===== config.mk =====
export PLATFORM = asap7
export DESIGN_NAME = control_sequencer
export DESIGN_NICKNAME = d
export VERILOG_FILES = /design/src/rtl/cpu_defs.sv /design/src/rtl/control_sequencer.sv
export SDC_FILE = /design/constraint.sdc
export NUM_CORES = 1
export LEC_CHECK = 0
export BUFFER_PORTS_ARGS = -buffer_cell BUFx4_ASAP7_75t_R
export CORE_MARGIN = 1
export CORE_UTILIZATION = 36
export CORNER = TC
export CTS_BUF_LIST = BUFx8_ASAP7_75t_R BUFx16f_ASAP7_75t_R
export CTS_CLUSTER_DIAMETER = 50
export DETAILED_ROUTE_END_ITERATION = 6
export PLACE_DENSITY = 0.72
export SETUP_SLACK_MARGIN = 5.0
export SYNTH_ARGS = -nofsm -noshare
export SYNTH_HDL_FRONTEND = slang
export SYNTH_SLANG_ARGS = --single-unit

===== constraint.sdc =====
# times in ps, capacitances in fF
create_clock -name Clock -period 275 [get_ports Clock]
set_input_delay 27.5 -clock Clock [delete_from_list [all_inputs] [get_ports Clock]]
set_output_delay 27.5 -clock Clock [all_outputs]
set_load 0.5 [all_outputs]

===== src/rtl/cpu_defs.sv =====
// Shared CPU definitions: opcodes, sequencer state encoding, instruction
// classes and the control-strobe bundle driven by control_sequencer.
package cpu_defs;

  localparam logic [4:0] OP_LD   = 5'b00000;
  localparam logic [4:0] OP_ST   = 5'b00010;
  localparam logic [4:0] OP_ADD  = 5'b00011;
  localparam logic [4:0] OP_SUB  = 5'b00100;
  localparam logic [4:0] OP_AND  = 5'b00101;
  localparam logic [4:0] OP_OR   = 5'b00110;
  localparam logic [4:0] OP_ADDI = 5'b01100;
  localparam logic [4:0] OP_ANDI = 5'b01101;
  localparam logic [4:0] OP_ORI  = 5'b01110;
  localparam logic [4:0] OP_BR   = 5'b10010;
  localparam logic [4:0] OP_JR   = 5'b10100;
  localparam logic [4:0] OP_IN   = 5'b10110;
  localparam logic [4:0] OP_OUT  = 5'b10111;
  localparam logic [4:0] OP_NOP  = 5'b11000;
  localparam logic [4:0] OP_HALT = 5'b11001;

  localparam logic [4:0] ALU_ADD = OP_ADD;

  typedef enum logic [3:0] {
    FETCH_T0,
    FETCH_T1,
    FETCH_T2,
    EXEC_T3,
    EXEC_T4,
    EXEC_T5,
    EXEC_T6,
    EXEC_T7,
    HALT
  } state_e;

  typedef enum logic [3:0] {
    CLS_REG,
    CLS_IMM,
    CLS_LD,
    CLS_ST,
    CLS_BR,
    CLS_JR,
    CLS_IN,
    CLS_OUT,
    CLS_NOP,
    CLS_HALT,
    CLS_BAD
  } instr_class_e;

  // Field order matches the concatenation of strobe ports in control_sequencer.
  typedef struct packed {
    logic pc_out;
    logic z_high_out;
    logic z_low_out;
    logic mdr_out;
    logic in_port_out;
    logic c_out;
    logic pc_in;
    logic ir_in;
    logic mar_in;
    logic mdr_in;
    logic y_in;
    logic z_in;
    logic out_port_in;
    logic con_in;
    logic inc_pc;
    logic gra;
    logic grb;
    logic grc;
    logic r_in;
    logic r_out;
    logic ba_out;
    logic read;
    logic write;
  } ctrl_t;

endpackage


===== src/rtl/control_sequencer.sv =====
// Moore control sequencer for the datapath: fetch/execute state machine clocked
// on the falling edge so strobes are settled before the datapath's rising edge.
module control_sequencer
  import cpu_defs::*;
(
  input  logic        Clock,
  input  logic        clear_n,
  input  logic [31:0] ir,
  input  logic        branchCompare,
  input  logic        stop,
  output logic        PCout,
  output logic        Zhighout,
  output logic        Zlowout,
  output logic        MDRout,
  output logic        InPortout,
  output logic        Cout,
  output logic        PCin,
  output logic        IRin,
  output logic        MARin,
  output logic        MDRin,
  output logic        Yin,
  output logic        Zin,
  output logic        OutPortin,
  output logic        CONin,
  output logic        IncPC,
  output logic        Gra,
  output logic        Grb,
  output logic        Grc,
  output logic        Rin,
  output logic        Rout,
  output logic        BAout,
  output logic        Read,
  output logic        Write,
  output logic [4:0]  alu_op,
  output logic        run,
  output logic        illegal
);

  function automatic instr_class_e decode_class(input logic [4:0] op);
    instr_class_e cls;
    case (op)
      OP_ADD, OP_SUB, OP_AND, OP_OR: cls = CLS_REG;
      OP_ADDI, OP_ANDI, OP_ORI:      cls = CLS_IMM;
      OP_LD:                         cls = CLS_LD;
      OP_ST:                         cls = CLS_ST;
      OP_BR:                         cls = CLS_BR;
      OP_JR:                         cls = CLS_JR;
      OP_IN:                         cls = CLS_IN;
      OP_OUT:                        cls = CLS_OUT;
      OP_NOP:                        cls = CLS_NOP;
      OP_HALT:                       cls = CLS_HALT;
      default:                       cls = CLS_BAD;
    endcase
    return cls;
  endfunction

  state_e       state_q, state_d;
  logic         go_q, go_d;
  logic         last_state;
  logic [4:0]   opcode;
  instr_class_e cls;
  ctrl_t        ctrl;
  logic         unused_ir_bits;

  assign opcode         = ir[31:27];
  assign cls            = decode_class(opcode);
  assign unused_ir_bits = ^ir[26:0];

  // go_q holds off the first fetch until one falling edge after reset release.
  always_comb begin
    // NOTE: every variable gets a default first so no path infers a latch.
    state_d    = state_q;
    go_d       = 1'b1;
    last_state = 1'b0;
    if (!go_q) begin
      state_d = FETCH_T0;
    end else begin
      case (state_q)
        FETCH_T0: state_d = FETCH_T1;
        FETCH_T1: state_d = FETCH_T2;
        FETCH_T2: state_d = EXEC_T3;
        EXEC_T3: begin
          case (cls)
            CLS_REG, CLS_IMM, CLS_LD, CLS_ST, CLS_BR: state_d = EXEC_T4;
            CLS_HALT:                                 state_d = HALT;
            default:                                  last_state = 1'b1;
          endcase
        end
        EXEC_T4: state_d = EXEC_T5;
        EXEC_T5: begin
          if (cls inside {CLS_LD, CLS_ST, CLS_BR}) state_d = EXEC_T6;
          else                                     last_state = 1'b1;
        end
        EXEC_T6: begin
          if (cls inside {CLS_LD, CLS_ST}) state_d = EXEC_T7;
          else                             last_state = 1'b1;
        end
        EXEC_T7: last_state = 1'b1;
        HALT:    state_d = HALT;
        default: state_d = FETCH_T0;
      endcase
    end
    // stop is honoured only at an instruction boundary.
    if (last_state) state_d = stop ? HALT : FETCH_T0;
  end

  always_ff @(negedge Clock or negedge clear_n) begin
    if (!clear_n) begin
      state_q <= FETCH_T0;
      go_q    <= 1'b0;
    end else begin
      // NOTE: non-blocking so every flop samples pre-edge values together.
      state_q <= state_d;
      go_q    <= go_d;
    end
  end

  always_comb begin
    ctrl = '0;
    if (go_q) begin
      case (state_q)
        FETCH_T0: begin
          ctrl.pc_out = 1'b1; ctrl.mar_in = 1'b1; ctrl.inc_pc = 1'b1; ctrl.z_in = 1'b1;
        end
        FETCH_T1: begin
          ctrl.z_low_out = 1'b1; ctrl.pc_in = 1'b1; ctrl.read = 1'b1; ctrl.mdr_in = 1'b1;
        end
        FETCH_T2: begin
          ctrl.mdr_out = 1'b1; ctrl.ir_in = 1'b1;
        end
        EXEC_T3: begin
          case (cls)
            CLS_REG, CLS_IMM: begin ctrl.grb = 1'b1; ctrl.r_out = 1'b1; ctrl.y_in = 1'b1; end
            CLS_LD, CLS_ST:   begin ctrl.grb = 1'b1; ctrl.ba_out = 1'b1; ctrl.y_in = 1'b1; end
            CLS_BR:           begin ctrl.gra = 1'b1; ctrl.r_out = 1'b1; ctrl.con_in = 1'b1; end
            CLS_JR:           begin ctrl.gra = 1'b1; ctrl.r_out = 1'b1; ctrl.pc_in = 1'b1; end
            CLS_IN:           begin ctrl.in_port_out = 1'b1; ctrl.gra = 1'b1; ctrl.r_in = 1'b1; end
            CLS_OUT:          begin ctrl.gra = 1'b1; ctrl.r_out = 1'b1; ctrl.out_port_in = 1'b1; end
            default:          ;
          endcase
        end
        EXEC_T4: begin
          case (cls)
            CLS_REG:                 begin ctrl.grc = 1'b1; ctrl.r_out = 1'b1; ctrl.z_in = 1'b1; end
            CLS_IMM, CLS_LD, CLS_ST: begin ctrl.c_out = 1'b1; ctrl.z_in = 1'b1; end
            CLS_BR:                  begin ctrl.pc_out = 1'b1; ctrl.y_in = 1'b1; end
            default:                 ;
          endcase
        end
        EXEC_T5: begin
          case (cls)
            CLS_REG, CLS_IMM: begin ctrl.z_low_out = 1'b1; ctrl.gra = 1'b1; ctrl.r_in = 1'b1; end
            CLS_LD, CLS_ST:   begin ctrl.z_low_out = 1'b1; ctrl.mar_in = 1'b1; end
            CLS_BR:           begin ctrl.c_out = 1'b1; ctrl.z_in = 1'b1; end
            default:          ;
          endcase
        end
        EXEC_T6: begin
          case (cls)
            CLS_LD: begin ctrl.read = 1'b1; ctrl.mdr_in = 1'b1; end
            CLS_ST: begin ctrl.gra = 1'b1; ctrl.r_out = 1'b1; ctrl.mdr_in = 1'b1; end
            CLS_BR: begin ctrl.z_low_out = 1'b1; ctrl.pc_in = branchCompare; end
            default: ;
          endcase
        end
        EXEC_T7: begin
          case (cls)
            CLS_LD:  begin ctrl.mdr_out = 1'b1; ctrl.gra = 1'b1; ctrl.r_in = 1'b1; end
            CLS_ST:  ctrl.write = 1'b1;
            default: ;
          endcase
        end
        default: ;
      endcase
    end
  end

  // Address arithmetic and PC increment always use ADD; other execute steps pass the opcode.
  always_comb begin
    alu_op = opcode;
    if (!go_q || state_q == HALT) begin
      alu_op = '0;
    end else if (state_q inside {FETCH_T0, FETCH_T1, FETCH_T2}) begin
      alu_op = ALU_ADD;
    end else if ((state_q == EXEC_T4 && cls inside {CLS_LD, CLS_ST}) ||
                 (state_q == EXEC_T5 && cls == CLS_BR)) begin
      alu_op = ALU_ADD;
    end
  end

  assign run     = (state_q != HALT);
  assign illegal = go_q && (state_q == EXEC_T3) && (cls == CLS_BAD);

  assign {PCout, Zhighout, Zlowout, MDRout, InPortout, Cout, PCin, IRin, MARin,
          MDRin, Yin, Zin, OutPortin, CONin, IncPC, Gra, Grb, Grc, Rin, Rout,
          BAout, Read, Write} = ctrl;

endmodule


==> results of run 1 <==
==> report_power, final <==
group / switching, µW / internal (µW) / total, µW
Combinational: 49.2 / 73.7 / 123
Sequential: 1.57 / 17.3 / 18.9
Clock: 16.1 / 40.6 / 56.6
==> what timing repair did <==
item / 4_1_cts / 5_1_grt
pin swaps: 28 / 15
hold endpoints to repair: 0 / 0
setup endpoints to repair: 33 / 33
setup buffers: 12 / 8
gates resized for setup: 72 / 10
==> state kept, by name, indices dropped and copies added, names as in the netlist <==
register,count
go_q,1
state_q,4
==> final timing paths <==
check                           start          to  slack [ps]  depth (start not counted)
hold reg to reg            state_q[0]  state_q[0]          83                          2
setup / recovery           state_q[1]         Rin        -184                          7
hold / removal             state_q[0]  state_q[0]          83                          2
setup reg to reg           state_q[3]  state_q[1]           4                          7
min in group asynchronous     clear_n        go_q         108                          1
max in group asynchronous     clear_n  state_q[3]         153                          1
==> layout make-up <==
| class | instances | area [µm²] |
|---|---|---|
| tie cells | 7 | 0.3062 |
| clock buffers | 3 | 0.5249 |
| well taps | 50 | 1.458 |
| multi-input cells | 125 | 14.13 |
| fillers | 229 | 14.46 |
| inverters | 12 | 0.6561 |
| clock inverters | 6 | 0.2624 |
| flip-flops and latches | 5 | 1.895 |
| repair buffers | 107 | 12.23 |
==> metrics by stage <==
stage	instances	TNS (ps)
floorplan	165	-2629
global placement	289	-3384
detailed placement	289	-3408
CTS	308	-4618
global route	315	-5049
finish	315	-4872
==> critical path, stage by stage (launching register included) <==
cell and delay [ps]:
DFFASRHQNx1 68, BUFx3 30, NOR2x1 13, AND4x2 40
AND3x4 31, AND2x4 21, AO21x1 20, BUFx4f 17
==> per-layer routing <==
| layer | vias to the layer above | GRT usage, % | part of all wire [%] |
|---|---|---|---|
| M1 | 797 | - | - |
| M2 | 1050 | 16.59 | 37 |
| M3 | 117 | 16.94 | 52 |
| M4 | 16 | 2.273 | 8.6 |
| M5 | 0 | 1.717 | 1.8 |
| M6 | 0 | 0 | 0 |
| M7 | - | 0 | 0 |
==> cells by family (layout without fill, tap and decap cells) <==
kind of cell             after synthesis  in the layout  share of synthesized area, %
AND/OR/NAND/NOR                       74             74                         41.19
AO/OA/AOI/OAI                         48             48                         32.76
other                                  2              7                        0.5159
buffers and inverters                 28            128                         11.69
adder cells (fa/ha/maj)                1              1                        0.7739
XOR/XNOR                               2              2                         1.892
flip-flops                             5              5                         11.18
==> layout by cell type (no fill, tap or decap), types with 7 or more instances in the layout <==
cell type  Yosys  routed
AND2x2        16       7
AND2x4         0       9
AND3x1        15      11
AND4x1        12      11
AO21x1         8       8
BUFx3          0      60
BUFx4f         2      11
BUFx6f         3      28
INVx1         12      14
NOR2x1         7       7
OA21x2        15      15
==> impl_metrics.yaml, run 1 <==
route:
  drt_iter0_drc: 38
  wl_m2_um: 192
  drc_errors: 0
  m4_length_um: 44
  wl_m3_um: 266
  first_pass_iters: 3
  vias_per_cell: 6.286
  antenna_left: 0
  wl_per_cell_um: 1.629
  wl_um: 513
  vias: 1980
die:
  dieHeight_um: 8.863
  core_area_um2: 45.93
  start_util_pct: 36.92
  ios: 66
  die_area_um2: 78.55
  rows: 25
  die_x_um: 8.863
logic_synthesis:
  synth_most_common_cell: "AND2x2"
  ys.flop_type: "DFFASRHQNx1"
  ys_warn_count: 1
  synth_cells: 160
  synth_top_area_share_pct: 11.18
  ys_types: 34
  ys_async_sr_fraction_pct: 100.0
  synth.avg_cell_area_um2: 0.1060
  ys_seq_area_share_pct: 11.18
  ys_ff_latch: 5
  synth.cell_area_um2: 16.96
  ys_top_cells_by_area: "DFFASRHQNx1 11%, OA21x2 9.0%, AND2x2 8.3%"
  yosysTopAreaCell: "DFFASRHQNx1"
  synth_common_cells: "16 x AND2x2, 15 x AND3x1, 15 x OA21x2, 12 x AND4x1, 12 x INVx1"
clock_tree:
  cts_buffer_depth: 2
  cts_buffers: 3
  clock_latency_ps: 54
  root_buffer: "BUFx8"
  ctsHoldBuffers: 0
  cts.sinks: 5
  h-tree-depth: 1
  cts_tree: "done"
  clkTransAtPathRegs_ps: 8
setup_path:
  required_ps: 248
  start_kind: "flip-flop"
  crit_type: "flip-flop to primary output"
  path_max_fanout: 4
  critPathArrivalTime_ps: 432
  endpoint_kind: "primary output"
placement:
  post-dp-hpwl_um: 375.4
  gp_congestion: 0.5075
  port_buffers: 37
  place_area_um2: 26.21
  pre_cts_slack_ps: -133.3
grt:
  gr-total-overflow: 0
  grt_first_pass_wirelength_um: 809
  grt_max_degree: 17
  track_usage_pct: 7.843
  grt_pass1_vias: 1861
cells_and_area:
  final_core_util_pct: 68.51
  area_delta_synth_final_pct: 85.55
  nets: 302
  n_antenna_cell: 0
  drive_above_1_share_pct: 60.75
  final_area_um2: 31.46
status:
  outcome: "complete, but fails checks"
  violations: "setup timing"
sta:
  finClkSkew_ps: 1.506
  rsz0062_at_grt: "yes"
  setup_viol: 33
  hold_viol_final: 0
  finalWorstSetupSlack_ps: -184.4
  holdWs_ps: 82.81
  worstMarginPinSlew_ps: 42.33
  slew_viol_final: 0
  slew_headroom_pct: 86.77
power_and_ir_drop:
  p_total_uw: 198.5
  p_leak_uw: 0.03892
  ir_drop_v: 0.001795
  p_per_area_nw_per_um2: 6308
worst_hold_path:
  hold_path_class: "flip-flop to flip-flop"
job:
  max_cap_violations: 0
(Power assumes the default switching activity.)
==> run 2: changes to the inputs <==
==> constraint.sdc (replaced) <==
# times in ps, capacitances in fF
create_clock -name Clock -period 275 [get_ports Clock]
set_input_delay 13.75 -clock Clock [delete_from_list [all_inputs] [get_ports Clock]]
set_output_delay 13.75 -clock Clock [all_outputs]
set_load 0.5 [all_outputs]
==> run 2 against run 1 <==
Effect of this change: the flow still finishes with violations (setup timing); die area is the same; critical path type unchanged; setup slack improved by 18 ps; core utilization shrank 1.4 points; final cell count fell by 0.95%; non-clock buffer count fell by 3; sequential share of layout area grew 0.13 points.
==> impl_metrics.yaml, run 2 (synthesized netlist as in run 1, its figures left out) <==
status:
  outcome: "complete, but fails checks"
  violations: "setup timing"
power_and_ir_drop:
  p_leak_uw: 0.03737
  p_total_uw: 200.5
  ir_drop_v: 0.001835
  p_per_area_nw_per_um2: 6509
placement:
  port_buffers: 37
  gp_congestion: 0.5171
  post-dp-hpwl_um: 376.9
  dp_cells: 287
route:
  m4_length_um: 59
  wl_m2_um: 181
  wl_m3_um: 277
  antenna_left: 0
  wl_per_cell_um: 1.705
  wl_um: 532
  first_pass_iters: 3
  drt_iter0_drc: 70
  vias_per_cell: 6.478
  highest_layer: "M5"
  drc_errors: 0
  vias: 2021
sta:
  setup_viol: 31
  finClkSkew_ps: 2.174
  setup_tns_ps: -4339
  slew_headroom_pct: 85.37
  slew_viol_final: 0
  rsz0062_at_grt: "yes"
  worstMarginPinSlew_ps: 46.83
  finalWorstSetupSlack_ps: -166.2
  hold_viol_final: 0
cells_and_area:
  final_common_cell: "BUFx3"
  regMostFlops: "state_q"
  fin_cells: 312
  nets: 299
  final_core_util_pct: 67.08
  drive_above_1_share_pct: 60.31
  n_antenna_cell: 0
  area_delta_synth_final_pct: 81.68
  multi_input_area_um2: 13.95
  mostFrequentLayoutCells: "52 x BUFx3, 28 x BUFx6f, 15 x OA21x2"
  top_regs: "state_q: 4 flops, go_q: 1 flops"
  num-fill-cells: 243
  seqCellArea_um2: 1.895
  largest_reg_flops: 4
die:
  core_area_um2: 45.93
  rows: 25
  die_x_um: 8.863
  dieHeight_um: 8.863
  start_util_pct: 36.92
  die_area_um2: 78.55
  ios: 66
setup_path:
  r2r_start: "state_q[3]"
  path_max_fanout: 4
  r2r_end: "state_q[1]"
  endpoint_kind: "primary output"
  start_kind: "flip-flop"
  rrSetupSlack_ps: 0.8
  critPathArrivalTime_ps: 427
  reg2regPathDepth: 7
  crit_type: "flip-flop to primary output"
  required_ps: 261
  endpoint: "Rin"
  startpoint: "state_q[1]"
clock_tree:
  root_buffer: "BUFx8"
  cts_buffer_depth: 2
  clock_latency_ps: 55
  cts_buffers: 3
  h-tree-depth: 1
  cts.sinks: 5
  cts_tree: "done"
  clkTransAtPathRegs_ps: 10
worst_hold_path:
  hold_path_class: "input pin to primary output"
grt:
  grt_max_degree: 15
  track_usage_pct: 8.020
  gr-total-overflow: 0
  grt_first_pass_wirelength_um: 824
  grt_pass1_vias: 1846
job:
  max_cap_violations: 0
## run 2: metal layers
layer | vias up | GRT usage (%)
M3 | 146 | 17.02
M4 | 21 | 2.167
M7 | - | 0
M6 | 0 | 0
M2 | 1063 | 17.11
M1 | 791 | -
M5 | 0 | 2.159
## run 2: power breakdown
group / internal [µW] / total, µW / switching, µW
clock network: 40.6 / 57.4 / 16.8
logic: 74.0 / 124 / 50.2
registers: 17.3 / 18.9 / 1.58
total: 132 / 201 / 68.6
## run 2: timing repair
item / 4_1_cts / 5_1_grt
setup buffers: 10 / 8
resized for setup: 53 / 16
hold buffers: 0 / 0
setup endpoints to repair: 33 / 33
cloned: 0 / 0
pin swaps: 30 / 12
## run 2: worst min-delay path by stage
stage,start,endpoint,cells after the start
final,ir[30],alu_op[3],3
after global routing,ir[30],alu_op[3],3
after CTS,ir[30],alu_op[3],3
after detailed placement,state_q[0],state_q[0],2
after global placement,state_q[0],state_q[0],2
after floorplan,branchCompare,PCin,2
## run 2: final cells by class
class,instances,share of cell area (%)
flip-flops and latches,5,6.152
well taps,50,4.733
repair buffers,104,38.14
clock inverters,6,0.8519
tie cells,7,0.9938
clock buffers,3,1.704
multi-input cells,125,45.29
inverters,12,2.130
## run 2: stage by stage
stage	cell area [µm²]	setup slack (ps)	hold WS (ps)
2_1_floorplan	17.88	-104.9	60.37
3_3_place_gp	26.04	-117.3	82.27
3_5_place_dp	26.04	-118.7	82.25
4_1_cts	29.34	-163.6	71.92
5_1_grt	30.81	-175.2	72.66
6_report	30.81	-166.2	72.10
## run 2: critical path, cell delays in order (launching register included)
cell and delay [ps]:
DFFASRHQNx1 65, BUFx3 31, NOR2x2 11, AND4x2 38
AND3x4 30, AND2x4 21, AO21x1 20, BUFx4f 17
